$ cat config.mk
export PLATFORM = ihp-sg13g2
export DESIGN_NAME = vga_wb_arbiter
export DESIGN_NICKNAME = d
export VERILOG_FILES = /design/src/rtl/vga_arb_pkg.sv /design/src/rtl/vga_arb_wdog.sv /design/src/rtl/vga_wb_arbiter.sv
export SDC_FILE = /design/constraint.sdc
export NUM_CORES = 1
export LEC_CHECK = 0
export BUFFER_PORTS_ARGS = -buffer_cell sg13g2_buf_2
export CAP_MARGIN = 15
export CORE_UTILIZATION = 31
export CTS_CLUSTER_DIAMETER = 150
export CTS_CLUSTER_SIZE = 7
export DETAILED_ROUTE_END_ITERATION = 10
export PLACE_DENSITY = 0.77
export SLEW_MARGIN = 5
export SYNTH_ARGS = -nofsm -noshare
export SYNTH_HDL_FRONTEND = slang
export SYNTH_SLANG_ARGS = --single-unit
$ cat constraint.sdc
create_clock -name clk_i -period 1 [get_ports clk_i]
set_input_delay 0.1 -clock clk_i [delete_from_list [all_inputs] [get_ports clk_i]]
set_output_delay 0.1 -clock clk_i [all_outputs]
set_load 0.005 [all_outputs]
$ cat src/rtl/vga_arb_pkg.sv
// Shared encodings for the VGA WISHBONE arbiter: FSM states and one-hot grant codes.
package vga_arb_pkg;

   // The state encoding doubles as the one-hot grant pattern.
   typedef enum logic [1:0] {
      ARB_IDLE = 2'b00,
      ARB_GNT0 = 2'b01,
      ARB_GNT1 = 2'b10
   } arb_state_e;

   localparam logic [1:0] GNT_NONE = 2'b00;
   localparam logic [1:0] GNT_M0   = 2'b01;
   localparam logic [1:0] GNT_M1   = 2'b10;

endpackage

$ cat src/rtl/vga_arb_wdog.sv
// Per-grant watchdog counter: clear, enable, terminal-count flag.
// tc_o flags the cycle whose enabled count brings the counter to all-ones,
// i.e. the (2^TO_W-1)th counted cycle since the last clear.
module vga_arb_wdog
   import vga_arb_pkg::*;
#(
   parameter int unsigned TO_W = 8
) (
   input  logic clk_i,
   input  logic nrst_i,
   input  logic clr_i,
   input  logic en_i,
   output logic tc_o
);

   localparam logic [TO_W-1:0] CntMax = '1;
   localparam logic [TO_W-1:0] CntPre = CntMax - TO_W'(1);

   logic [TO_W-1:0] cnt_q, cnt_d;

   // Next count: clear wins over enable.
   always_comb begin
      cnt_d = cnt_q;
      if (clr_i) begin
         cnt_d = '0;
      end else if (en_i) begin
         cnt_d = cnt_q + TO_W'(1);
      end
   end

   // Terminal count for the current counted cycle.
   always_comb begin
      tc_o = en_i & (cnt_q == CntPre);
   end

   // Counter register.
   always_ff @(posedge clk_i or negedge nrst_i) begin
      if (!nrst_i) begin
         cnt_q <= '0;
      end else begin
         cnt_q <= cnt_d;
      end
   end

endmodule

$ cat src/rtl/vga_wb_arbiter.sv
// Two-master WISHBONE arbiter for the VGA core (frame fetch m0, secondary fetch m1).
// Cycle-locked grants with one idle cycle between owners and a per-grant watchdog.
// Optional build macro VGA_ARB_RR_EN: round-robin tie break instead of m0 priority.
module vga_wb_arbiter
   import vga_arb_pkg::*;
#(
   parameter int unsigned TO_W = 8
) (
   input  logic        clk_i,
   input  logic        nrst_i,
   input  logic        rst_i,
   input  logic        m0_cyc_i,
   input  logic        m0_stb_i,
   input  logic        m0_cab_i,
   input  logic        m0_we_i,
   input  logic [31:0] m0_adr_i,
   input  logic [3:0]  m0_sel_i,
   output logic        m0_ack_o,
   output logic        m0_err_o,
   input  logic        m1_cyc_i,
   input  logic        m1_stb_i,
   input  logic        m1_cab_i,
   input  logic        m1_we_i,
   input  logic [31:0] m1_adr_i,
   input  logic [3:0]  m1_sel_i,
   output logic        m1_ack_o,
   output logic        m1_err_o,
   output logic        cyc_o,
   output logic        stb_o,
   output logic        cab_o,
   output logic        we_o,
   output logic [31:0] adr_o,
   output logic [3:0]  sel_o,
   input  logic        ack_i,
   input  logic        err_i,
   input  logic [31:0] dat_i,
   output logic [1:0]  gnt_o,
   output logic        tmo_o
);

   arb_state_e state_q, state_d;
   // Set when a master was aborted by the watchdog while still holding cyc.
   logic       blk0_q, blk0_d;
   logic       blk1_q, blk1_d;
`ifdef VGA_ARB_RR_EN
   // 1 = m1 was served last; resets to m1 so m0 wins the first tie.
   logic       last1_q, last1_d;
`endif

   logic req0, req1;
   logic term;
   logic wd_clr, wd_en, wd_tc;
   logic fire;

   // Read data is fanned out to the masters outside this block.
   logic unused_dat;
   assign unused_dat = ^dat_i;

   // Shared bus mux driven from the registered owner.
   always_comb begin
      cyc_o = 1'b0;
      stb_o = 1'b0;
      cab_o = 1'b0;
      we_o  = 1'b0;
      adr_o = '0;
      sel_o = 4'b1111;
      gnt_o = GNT_NONE;
      case (state_q)
         ARB_GNT0: begin
            cyc_o = m0_cyc_i;
            stb_o = m0_stb_i;
            cab_o = m0_cab_i;
            we_o  = m0_we_i;
            adr_o = m0_adr_i;
            sel_o = m0_sel_i;
            gnt_o = GNT_M0;
         end
         ARB_GNT1: begin
            cyc_o = m1_cyc_i;
            stb_o = m1_stb_i;
            cab_o = m1_cab_i;
            we_o  = m1_we_i;
            adr_o = m1_adr_i;
            sel_o = m1_sel_i;
            gnt_o = GNT_M1;
         end
         default: ;
      endcase
   end

   // Watchdog control; a slave termination in the terminal cycle beats the timeout.
   always_comb begin
      term   = ack_i | err_i;
      wd_en  = (state_q != ARB_IDLE) & stb_o;
      wd_clr = (state_q == ARB_IDLE) | term | rst_i;
      fire   = wd_tc & ~term;
      tmo_o  = fire;
   end

   // Terminations go only to the owner.
   always_comb begin
      m0_ack_o = (state_q == ARB_GNT0) & ack_i;
      m0_err_o = (state_q == ARB_GNT0) & (err_i | fire);
      m1_ack_o = (state_q == ARB_GNT1) & ack_i;
      m1_err_o = (state_q == ARB_GNT1) & (err_i | fire);
   end

   // Next-state: grant from IDLE, release on cyc drop or watchdog abort.
   always_comb begin
      state_d = state_q;
      blk0_d  = blk0_q & m0_cyc_i;
      blk1_d  = blk1_q & m1_cyc_i;
`ifdef VGA_ARB_RR_EN
      last1_d = last1_q;
`endif
      req0 = m0_cyc_i & ~blk0_q;
      req1 = m1_cyc_i & ~blk1_q;
      case (state_q)
         ARB_IDLE: begin
            if (req0 && req1) begin
`ifdef VGA_ARB_RR_EN
               state_d = last1_q ? ARB_GNT0 : ARB_GNT1;
`else
               state_d = ARB_GNT0;
`endif
            end else if (req0) begin
               state_d = ARB_GNT0;
            end else if (req1) begin
               state_d = ARB_GNT1;
            end
`ifdef VGA_ARB_RR_EN
            if (state_d != ARB_IDLE) begin
               last1_d = (state_d == ARB_GNT1);
            end
`endif
         end
         ARB_GNT0: begin
            if (!m0_cyc_i) begin
               state_d = ARB_IDLE;
            end else if (fire) begin
               state_d = ARB_IDLE;
               blk0_d  = 1'b1;
            end
         end
         ARB_GNT1: begin
            if (!m1_cyc_i) begin
               state_d = ARB_IDLE;
            end else if (fire) begin
               state_d = ARB_IDLE;
               blk1_d  = 1'b1;
            end
         end
         default: state_d = ARB_IDLE;
      endcase
      // Synchronous reset has the same effect as nrst_i, taken at the edge.
      if (rst_i) begin
         state_d = ARB_IDLE;
         blk0_d  = 1'b0;
         blk1_d  = 1'b0;
`ifdef VGA_ARB_RR_EN
         last1_d = 1'b1;
`endif
      end
   end

   // Arbiter state registers.
   always_ff @(posedge clk_i or negedge nrst_i) begin
      if (!nrst_i) begin
         state_q <= ARB_IDLE;
         blk0_q  <= 1'b0;
         blk1_q  <= 1'b0;
`ifdef VGA_ARB_RR_EN
         last1_q <= 1'b1;
`endif
      end else begin
         state_q <= state_d;
         blk0_q  <= blk0_d;
         blk1_q  <= blk1_d;
`ifdef VGA_ARB_RR_EN
         last1_q <= last1_d;
`endif
      end
   end

   vga_arb_wdog #(
      .TO_W (TO_W)
   ) u_wdog (
      .clk_i  (clk_i),
      .nrst_i (nrst_i),
      .clr_i  (wd_clr),
      .en_i   (wd_en),
      .tc_o   (wd_tc)
   );

endmodule

# Word level (Yosys, flattened, before mapping)
# Cells that the tools add are included.
# word_totals
elab_cells,56
output_inout_bits,47
reg_bits,12
input_bits,117
# op_classes
n_bitwise,18
n_eq_ne,4
add_sub_neg,1
n_reduce_logical,4
n_mux,25
# op_table
cell,n
$pmux W32 S2,1
$mux W8,2
$mux W2,7
$and A1 B1 Y1,11
$add A8 B1 Y8 const B,1
$eq A8 B8 Y1 const B,1
$mux W1,8
$pmux W1 S2,4
$pmux W4 S2,1
$pmux W2 S3,1
$ne A5 B4 Y1 const B,1
$or A1 B1 Y1,4
$pmux W2 S2,1
$reduce_bool A2 Y1,2
$not A1 Y1,3
$eq A2 B1 Y1 const B,1
$eq A2 B2 Y1 const B,1
$logic_not A2 Y1,1
$logic_and A1 B1 Y1,1

# Depth between registers and ports, before layout
# Gate-level depths: netlist (run 1).
# depth
ltp_word,9
ltp_mapped,5
ltp_nobuf,4

# Modules after synthesis
# Synthesis (run 1) repeated with hierarchy kept, for this count alone.
# hier_totals
cells_unflattened,165
area_unflattened_um2,2163.1
# by_module_without_submodules
module,area_per_inst_um2,cells_per_inst,seq_area_each_um2,n_inst
vga_wb_arbiter,1468.2,127,196.0,1
vga_arb_wdog,694.9,38,391.9,1

# Worst setup path before layout (run 1)
# OpenSTA, ideal clock, no wires.
# synth_path
path_type,reg-to-reg
from,register u_wdog.cnt_q[1]
to,register blk0_q
slack_ns,0.015
arrival_time_ns,0.860
required_ns,0.875
setup_time_ns,0.125
stages_incl_launch_ff,6
synth_period_minus_slack_ns,0.985
path_buffers,1
path_cell_list,dfrbpq_1 -> and4_2 -> and3_1 -> buf_8 -> nand4_1 -> a21oi_1
# synth_between
elab_chain_len,7
# synth_lines
item,line,text
start: declaration,vga_arb_wdog.sv:19,"logic [TO_W-1:0] cnt_q, cnt_d;"
start signal: assignment,vga_arb_wdog.sv:41,cnt_q <= cnt_d;
$eq A8 B8 Y1,vga_arb_wdog.sv:33,tc_o = en_i & (cnt_q == CntPre);
$and A1 B1 Y1,vga_arb_wdog.sv:33,
$and A1 B1 Y1,vga_wb_arbiter.sv:96,fire = wd_tc & ~term;
$mux W1,vga_wb_arbiter.sv:140,end else if (fire) begin
$mux W1,vga_wb_arbiter.sv:138,if (!m0_cyc_i) begin
$mux W1,vga_wb_arbiter.sv:118,case (state_q)
$mux W1,vga_wb_arbiter.sv:156,if (rst_i) begin
via blk0_d,vga_wb_arbiter.sv:43,"logic blk0_q, blk0_d;"
end signal: assignment,vga_wb_arbiter.sv:177,blk0_q <= blk0_d;
end: declaration,vga_wb_arbiter.sv:43,
# The timed path passes the listed nets, and every way through them passes these cells.
# A chain may end at the register's enable or synchronous reset.

# Final worst setup path (run 1)
# layout_path
from,register u_wdog.cnt_q[1]
to,output port m0_err_o
# layout_between
elab_chain_len,5
# layout_lines
item,line,text
$eq A8 B8 Y1,vga_arb_wdog.sv:33,
$and A1 B1 Y1,vga_arb_wdog.sv:33,
$and A1 B1 Y1,vga_wb_arbiter.sv:96,
$or A1 B1 Y1,vga_wb_arbiter.sv:103,m0_err_o = (state_q == ARB_GNT0) & (err_i | fire);
$and A1 B1 Y1,vga_wb_arbiter.sv:103,
end: declaration,vga_wb_arbiter.sv:19,"output logic m0_err_o,"
# Every way passes these cells.

==> results of run 1 <==
==> cells by family (layout without fill, tap and decap cells) <==
logic type / after synthesis / after routing / synth area share
buf+inv: 67 / 230 / 0.203
compound gates: 61 / 61 / 0.320
simple gates: 34 / 34 / 0.176
flops: 12 / 12 / 0.294
xor+xnor: 1 / 1 / 0.00726
==> state kept, by name, summed over array words and instances (netlist names) <==
register and cells:
blk0_q 1, blk1_q 1, state_q 2, u_wdog.cnt_q 8
==> worst min-delay path, stage by stage <==
cell,delay (ns)
buf_2,0.06
nand2b_1,0.05
a21oi_1,0.03
==> synthesized netlist by cell type, drive strengths merged <==
cell and number:
and4 1, inv 54, nor4 1, nor3 3
buf 13, nand2 3, nand4 4, nand3 3
a22oi 39, nor2b 3, or3 2, nand3b 4
xnor2 1, nand2b 2, a21oi 12, a21o 3
dfrbpq 12, and3 1, o21ai 7, and2 3
nor2 4
==> power by group through the flow <==
stage / Clock (W) / Combinational [W] / Sequential (W)
after floorplan: 0 / 0.000101 / 0.000664
after CTS: 0.000217 / 0.000344 / 0.000654
after detailed placement: 0 / 0.000337 / 0.000662
final: 0.000213 / 0.000406 / 0.000657
after global placement: 0 / 0.000331 / 0.000663
after global routing: 0.000236 / 0.000437 / 0.000656
==> through the flow <==
stage	area, um2	setup slack, ns	hold WS, ns
floorplan	2000	0.0150	0.197
global placement	3330	0.0340	0.277
detailed placement	3330	0.00886	0.279
CTS	3440	-0.150	0.0932
global route	3820	-0.206	0.0933
finish	3820	-0.150	0.0955
==> layout make-up <==
cell class                 instances  area share
clock buffer                       3      0.0114
inverter                          54      0.0770
multi-input combinational         96       0.266
sequential                        12       0.155
timing repair buffer             173       0.490
==> final timing paths <==
check,cells after the start,to,from
min in group asynchronous,1,state_q[1],nrst_i
max,5,m0_err_o,u_wdog.cnt_q[1]
min reg2reg,2,blk1_q,blk1_q
max in group asynchronous,2,u_wdog.cnt_q[0],nrst_i
min,3,blk1_q,m1_cyc_i
max reg2reg,6,blk0_q,u_wdog.cnt_q[1]
==> cells in the final DEF, fill, tap and decap left out, drive strengths merged, types with 2 or more instances in the layout <==
| cell type | synthesis | routed |
|---|---|---|
| buf | 13 | 176 |
| inv | 54 | 54 |
| a22oi | 39 | 39 |
| a21oi | 12 | 12 |
| dfrbpq | 12 | 12 |
| o21ai | 7 | 7 |
| nand3b | 4 | 4 |
| nand4 | 4 | 4 |
| nor2 | 4 | 4 |
| nand3 | 3 | 3 |
| and2 | 3 | 3 |
| nor3 | 3 | 3 |
| nor2b | 3 | 3 |
| a21o | 3 | 3 |
| nand2 | 3 | 3 |
| nand2b | 2 | 2 |
| or3 | 2 | 2 |
==> per-layer routing <==
layer   part of all wire  up-vias  track usage
Metal4             0.063        0            0
Metal2              0.55      807        0.218
Metal3              0.39       71        0.112
Metal1                 -      931            -
Metal5                 0        -            0
==> timing repair <==
action / 4_1_cts / 5_1_grt
pin swaps: 9 / 48
endpoints found under the setup margin: 46 / 56
setup buffers: 4 / 12
resized for setup: 10 / 33
==> qor.csv, run 1 <==
stage;metric;value;unit
run_status;status;complete, but fails checks;
run_status;violations;negative setup slack;
drt;wl_metal4;528;um
place;io_buffers;131;
logic_synthesis;yosysTopAreaCellShare;0.294;
pwr;powerDensity;334;nW/um2
logic_synthesis;synth_area;2000;um2
clock_network;cts.path.max_buffers;2;
die;core.rowCount;20;
die;fp.dieW;115;um
timing;fin_ws;-0.150;ns
drt;postRouteAntennaNets;0;
drt;drc;0;
logic_synthesis;yosysTopAreaCell;dfrbpq_1;
run;max_cap_violations;0;
logic_synthesis;ys_ff_latch;12;
logic_synthesis;synth_area_per_cell;11.4;um2
timing;final-hold-violation-count;0;
worst_setup_path;crit_required;0.90;ns
pwr;comb_power_share;0.318;
clock_network;cts_buffers;3;
timing;finalSetupTns;-0.937;ns
cells_and_area;final_util;0.634;
global_route;overflow;0;
clock_network;root_buffer;buf_4;
cells_and_area;fill_cells;331;
cells_and_area;multi_input_area;1020;um2
pwr;p_leak;172;nW
drt;routed_wirelength;8370;um
drt;drtPass1Iterations;4;
clock_network;tritoncts;built;
drt;wl_per_cell;24.8;um
timing;period_minus_slack;1.15;ns
logic_synthesis;seq_area_frac_synth;0.294;
clock_network;clock-sinks;12;
cells_and_area;syn2layout_area_growth;90.8;%
worst_setup_path;r2r_setup_slack;-0.02;ns
global_route;grt_pass1_vias;1632;
drt;drt_iter0_drc;120;
timing;worst_slew_pin_slew;0.181;ns
worst_setup_path;crit_path_start_kind;register;
place;hpwl;7020;um
cells_and_area;final_nets;457;
logic_synthesis;yosysUniqueCellTypes;25;
place;gp_congestion;0.632;
pwr;seqPwrFrac;0.515;
drt;drt-metal2-wl;4620;um
timing;fin_skew;0.000474;ns
worst_setup_path;crit_family;simple AND/OR/NAND/NOR gates;
die;start_util;0.332;
die;core;6020;um2
cells_and_area;regArea;593;um2
timing;fmax;869;MHz
clock_network;clk_latency;0.17;ns
global_route;grt_pass1_wl;12000;um
cells_and_area;stdcell_count;338;
timing;grt_setup_unrepaired;true;
logic_synthesis;synthesis.nets;292;
pwr;p_int;0.00101;W
die;io_pins;164;
worst_setup_path;path_cells;and4_2 -> and3_1 -> nand3_1 -> a21oi_1 -> buf_2;
worst_setup_path;path_buf_inv;1;
drt;routed-wl-metal3;3230;um
die;die_h;115;um
worst_setup_path;cp.arrival;1.05;ns
worst_setup_path;slowest_delay;0.19;ns
pwr;p_switching;0.000263;W
min_path;min_path_type;in -> reg;
logic_synthesis;synth.top_cells.by_area;dfrbpq_1 29%, a22oi_1 21%, inv_1 15%, a21oi_1 5.0%, buf_1 4.0%;
pwr;switching_share;0.207;
worst_setup_path;cp_slowest_cell;dfrbpq_1;
timing;finalCritPeriodShare;1.15;
clock_network;clkTransAtPathRegs;0.04;ns
timing;slew_viol_final;0;
clock_network;h-tree-depth;1;
global_route;grt_util_all_layers;0.0789;
pwr;clkPwrFrac;0.167;
global_route;antenna_found_initial;0;
pwr;ir_drop;0.00459;V
worst_setup_path;critical_path.max_fanout;3;
global_route;grt_max_degree;9;
drt;via_per_inst;5.35;
logic_synthesis;syn-instance-count;175;
cells_and_area;final_layout_size_suffix_gt1_frac;0.497;
pwr;p_total;0.00128;W
timing;final-setup-viol-count;40;
clock_network;cts_hold_buf;0;
place;dpl.cell_count;321;
logic_synthesis;ys_warn_count;1;
timing;drv_fanout;0;
worst_setup_path;endpoint_kind;primary output;
worst_setup_path;criticalPathCategory;reg -> out;
drt;vias;1809;
timing;slew_headroom;0.928;
die;tap_cells;0;
cells_and_area;diodes;0;
die;dieArea;13300;um2
Note: power is estimated with default switching activity, not from simulation.
==> run 2, diff against run 1 <==
--- a/config.mk
+++ b/config.mk
@@ -13,2 +13,3 @@
 export DETAILED_ROUTE_END_ITERATION = 10
+export HOLD_SLACK_MARGIN = 0.05
 export PLACE_DENSITY = 0.77
==> constraint.sdc (replaced) <==
create_clock -name clk_i -period 1 [get_ports clk_i]
set_input_delay 0.2 -clock clk_i [delete_from_list [all_inputs] [get_ports clk_i]]
set_output_delay 0.2 -clock clk_i [all_outputs]
set_load 0.005 [all_outputs]
==> qor.csv, run 2 (synthesis gave the netlist of run 1 again) <==
stage;metric;value;unit;change
run_status;status;complete, but fails checks;;
run_status;violations;negative setup slack;;
clock_network;tritoncts;built;;
drt;drtPass1Iterations;4;;unchanged
worst_setup_path;crit_required;0.80;ns;-0.10 ns
die;start_util;0.332;;unchanged
cells_and_area;regArea;597;um2;+0.61%
timing;fmax;821;MHz;-5.6%
die;core.rowCount;20;;unchanged
global_route;use_metal4;0;;unchanged
drt;routed_wirelength;8720;um;+4.2%
global_route;grt_pass1_vias;1733;;+6.2%
drt;drt_iter0_drc;65;;-46%
cells_and_area;final_common_cell;buf_2;;
cells_and_area;largest_reg_flops;8;;unchanged
worst_setup_path;critical_path.max_fanout;3;;unchanged
worst_setup_path;endpoint_kind;primary output;;
die;dieArea;13300;um2;unchanged
timing;worst_slew_pin_slew;0.178;ns;-0.00271 ns
global_route;grt.busiest_layer;Metal2;;
timing;slew_viol_final;0;;unchanged
timing;slew_headroom;0.929;;+0.00108
cells_and_area;diodes;0;;unchanged
cells_and_area;syn2layout_area_growth;97.3;%;
global_route;use_metal2;0.231;;+0.0133
timing;final-hold-violation-count;0;;unchanged
place;dp_slack;-0.0945;ns;-0.103 ns
worst_setup_path;startpoint;u_wdog.cnt_q[1];;
pwr;ir_drop;0.00400;V;-13%
min_path;min_path_type;in -> reg;;
cells_and_area;multi_input_area;1020;um2;+0.54%
pwr;powerDensity;337;nW/um2;+0.82%
cells_and_area;final_cell_mix;131 x buf_2, 54 x inv_1, 39 x a22oi_1;;
die;tap_cells;0;;unchanged
drt;drc;0;;unchanged
timing;drv_fanout;0;;unchanged
timing;grt_setup_unrepaired;true;;
worst_setup_path;crit_path_start_kind;register;;
cells_and_area;regMostFlops;u_wdog.cnt_q;;
place;place_area;3410;um2;+2.3%
cells_and_area;fill_cells;333;;+0.60%
timing;finalCritPeriodShare;1.22;;+0.0683
clock_network;clock-sinks;12;;unchanged
clock_network;cts_hold_buf;0;;unchanged
place;gp_congestion;0.609;;-3.7%
global_route;use_metal3;0.116;;+0.00367
clock_network;clk_latency;0.17;ns;about the same
pwr;p_leak;166;nW;-3.7%
min_path;hold_start;m1_cyc_i;;
die;io_pins;164;;unchanged
cells_and_area;top_regs;u_wdog.cnt_q x8, state_q x2;;
drt;postRouteAntennaNets;0;;unchanged
die;fp.dieW;115;um;unchanged
timing;final-setup-viol-count;54;;+35%
global_route;antenna_found_initial;0;;unchanged
timing;period_minus_slack;1.22;ns;+0.0683 ns
die;core;6020;um2;unchanged
global_route;grt_util_all_layers;0.0828;;+0.00391
clock_network;root_buffer;buf_4;;
worst_setup_path;r2r_cells;7;;+1
global_route;overflow;0;;unchanged
worst_setup_path;cp.arrival;1.02;ns;-0.03 ns
worst_setup_path;r2r_start;state_q[1];;
timing;fin_ws;-0.219;ns;-0.0683 ns
place;io_buffers;131;;unchanged
cells_and_area;stdcell_area;3950;um2;+3.4%
drt;via_per_inst;5.43;;+1.5%
clock_network;cts_buffers;3;;unchanged
clock_network;h-tree-depth;1;;unchanged
worst_setup_path;criticalPathCategory;reg -> out;;
clock_network;cts.path.max_buffers;2;;unchanged
die;die_h;115;um;unchanged
global_route;grt_max_degree;9;;unchanged
cells_and_area;final_nets;457;;unchanged
cells_and_area;final_layout_size_suffix_gt1_frac;0.493;;-0.00442
place;hpwl;6890;um;-2.0%
min_path;whs_path_depth;3;;unchanged
global_route;grt_pass1_wl;12500;um;+4.5%
drt;vias;1842;;+1.8%
run;max_cap_violations;0;;unchanged
worst_setup_path;r2r_setup_slack;-0.10;ns;-0.08 ns
clock_network;clkTransAtPathRegs;0.05;ns;about the same
timing;fin_skew;0.00486;ns;+0.00438 ns
drt;wl_per_cell;25.7;um;+3.9%
==> run 2: worst max-delay path: stages (launching register included) <==
cell and delay, ns:
dfrbpq_2 0.19, and4_2 0.19, and3_1 0.14, nand3_1 0.15, a21oi_1 0.10, buf_2 0.09
==> run 2: worst paths after layout <==
path	end
setup / recovery	m0_err_o
hold / removal	blk1_q
setup reg to reg	u_wdog.cnt_q[1]
hold reg to reg	blk1_q
max in group asynchronous	u_wdog.cnt_q[1]
min in group asynchronous	state_q[1]
==> run 2: routing by layer <==
metal,up-vias,wire (um),share of wire
Metal1,930,-,-
Metal2,865,5040,0.58
Metal3,47,3450,0.40
Metal4,0,233,0.027
Metal5,-,0,0
==> run 2: layout make-up <==
type,count,share of cell area
Multi-Input combinational cell,96,0.259
Sequential cell,12,0.151
Clock buffer,4,0.0129
Inverter,54,0.0744
Timing Repair Buffer,173,0.503
==> run 2: per-stage QoR <==
stage / TNS, ns / util / power, W / std cells / hold WS [ns]
final: -6.06 / 0.655 / 0.00133 / 339 / 0.200
after global placement: -0.791 / 0.566 / 0.00101 / 323 / 0.281
after global routing: -9.60 / 0.655 / 0.00138 / 339 / 0.201
after CTS: -5.13 / 0.628 / 0.00130 / 336 / 0.195
after floorplan: 0 / - / 0.000765 / 175 / 0.265
after detailed placement: -1.33 / 0.566 / 0.00102 / 323 / 0.283
==> run 2: report_power, final <==
part	total (W)	internal (W)	switching, W
clock	0.000229	0.000122	0.000108
combinational	0.000443	0.000274	0.000170
sequential	0.000657	0.000653	0.00000391
total	0.00133	0.00105	0.000281
==> run 2: what timing repair did <==
item,4_1_cts,5_1_grt
resized for setup,29,10
setup buffers,12,5
endpoints found under the setup margin,54,58
cloned,0,0
pin swaps,45,35
hold endpoints to repair,0,0
==> run 3, diff against run 2 <==
Settings changed: RECOVER_POWER from default to 100.
==> qor.csv, run 3 (synthesis gave the netlist of run 1 again) <==
stage;metric;value;unit;change
die;start_util;0.332;;unchanged
die;dieArea;13300;um2;unchanged
timing;final-setup-viol-count;55;;+1.9%
worst_setup_path;crit_family;simple AND/OR/NAND/NOR gates;;
cells_and_area;largest_reg_flops;8;;unchanged
clock_network;cts.path.max_buffers;2;;unchanged
place;dp_slack;-0.0945;ns;unchanged
clock_network;clock-sinks;12;;unchanged
worst_setup_path;crit_path_start_kind;register;;
timing;slew_viol_final;0;;unchanged
drt;postRouteAntennaNets;0;;unchanged
drt;wl_per_cell;25.7;um;about the same
clock_network;cts_buffers;3;;unchanged
worst_setup_path;cp_slowest_cell;dfrbpq_2;;
timing;drv_fanout;0;;unchanged
timing;worst_slew_pin_slew;0.231;ns;+0.0529 ns
global_route;antenna_found_initial;0;;unchanged
worst_setup_path;endpoint_kind;primary output;;
drt;drc;0;;unchanged
clock_network;clk_latency;0.17;ns;about the same
worst_setup_path;r2r_setup_slack;-0.10;ns;about the same
timing;fin_skew;0.00453;ns;-0.000328 ns
global_route;grt_util_all_layers;0.0828;;unchanged
die;fp.dieW;115;um;unchanged
worst_setup_path;crit_required;0.80;ns;about the same
worst_setup_path;path_buf_inv;1;;unchanged
pwr;powerDensity;337;nW/um2;about the same
worst_setup_path;path_cells;and4_2 -> and3_1 -> nand3_1 -> a21oi_1 -> buf_2;;
clock_network;cts_hold_buf;0;;unchanged
cells_and_area;final_layout_size_suffix_gt1_frac;0.487;;-0.00590
cells_and_area;regMostFlops;u_wdog.cnt_q;;
global_route;grt_pass1_wl;12500;um;unchanged
timing;final-hold-violation-count;0;;unchanged
worst_setup_path;critical_path.max_fanout;3;;unchanged
drt;routed_wirelength;8720;um;about the same
die;core;6020;um2;unchanged
worst_setup_path;startpoint;u_wdog.cnt_q[1];;
cells_and_area;stdcell_area;3940;um2;about the same
drt;via_per_inst;5.44;;+0.16%
die;die_h;115;um;unchanged
clock_network;root_buffer;buf_4;;
worst_setup_path;r2r_start;state_q[0];;
place;io_buffers;131;;unchanged
cells_and_area;final_common_cell;buf_2;;
worst_setup_path;r2r_cells;7;;unchanged
run;max_cap_violations;0;;unchanged
pwr;p_total;0.00133;W;-0.17%
die;io_pins;164;;unchanged
die;core.rowCount;20;;unchanged
place;gp_congestion;0.609;;unchanged
timing;fmax;822;MHz;+0.16%
timing;slew_headroom;0.908;;-0.0211
place;place_area;3410;um2;unchanged
min_path;min_path_type;in -> reg;;
die;tap_cells;0;;unchanged
cells_and_area;final_nets;457;;unchanged
place;hpwl;6890;um;unchanged
worst_setup_path;cp.arrival;1.02;ns;about the same
cells_and_area;diodes;0;;unchanged
timing;fin_ws;-0.217;ns;+0.00196 ns
clock_network;clkTransAtPathRegs;0.05;ns;about the same
worst_setup_path;reg2reg_to;u_wdog.cnt_q[1];;
worst_setup_path;criticalPathCategory;reg -> out;;
run_status;status;complete, but fails checks;;
run_status;violations;negative setup slack;;
drt;vias;1845;;+0.16%
cells_and_area;final_util;0.655;;about the same
clock_network;h-tree-depth;1;;unchanged
clock_network;tritoncts;built;;
pwr;ir_drop;0.00400;V;about the same
cells_and_area;syn2layout_area_growth;97.1;%;about the same
worst_setup_path;worstSetupEndpoint;m0_err_o;;
global_route;overflow;0;;unchanged
cells_and_area;final_cell_mix;129 x buf_2, 54 x inv_1, 39 x a22oi_1;;
timing;period_minus_slack;1.22;ns;-0.00196 ns
drt;drtPass1Iterations;4;;unchanged
worst_setup_path;slowest_delay;0.19;ns;about the same
timing;finalCritPeriodShare;1.22;;-0.00196
global_route;grt_max_degree;9;;unchanged
cells_and_area;top_regs;u_wdog.cnt_q x8, state_q x2;;
pwr;p_leak;166;nW;about the same
drt;drt_iter0_drc;65;;unchanged
timing;grt_setup_unrepaired;true;;
global_route;grt_pass1_vias;1733;;unchanged
worst_setup_path;cp_num_cells;5;;unchanged
## run 3: changes by cell type in the layout (fill, tap and decap cells not counted)
cell	before	now
buf_1	23	25
buf_2	131	129
## run 3: worst min-delay path: stages
cell and delay, ns:
buf_2 0.06, nand2b_1 0.05, a21oi_1 0.03
## run 3: worst min path at each step
stage,from,endpoint,cells past startpoint
final,m1_cyc_i,blk1_q,3
after global routing,m1_cyc_i,blk1_q,3
after CTS,m1_cyc_i,blk1_q,3
after detailed placement,blk1_q,blk1_q,2
after global placement,blk1_q,blk1_q,2
after floorplan,blk1_q,blk1_q,2
## run 3: metrics by stage
step / hold slack (ns) / TNS [ns] / std cells
after CTS: 0.195 / -5.13 / 336
final: 0.201 / -5.79 / 339
after global routing: 0.201 / -9.60 / 339
after floorplan: 0.265 / 0 / 175
after global placement: 0.281 / -0.791 / 323
after detailed placement: 0.283 / -1.33 / 323
## run 3: what timing repair did
item                       CTS  global route
setup endpoints to repair   54            58
pin swaps                   45            35
resized for setup           29            10
setup buffers               12             5
## run 3: per-layer routing
layer	GRT usage	routed length [um]	vias to the layer above
Metal1	-	-	929
Metal2	0.231	4980	857
Metal3	0.116	3450	59
Metal4	0	295	0
Metal5	0	0	-
## run 3: report_power, final
part / switching (W) / internal, W
clock: 0.000107 / 0.000122
combinational: 0.000169 / 0.000273
sequential: 0.00000382 / 0.000653
## run 3: area by class of cell
cell class                 instances  area [um2]
inverter                          54         294
fill                             335        2080
timing repair buffer             173        1980
sequential                        12         597
multi-input combinational         96        1020
clock buffer                       4        50.8
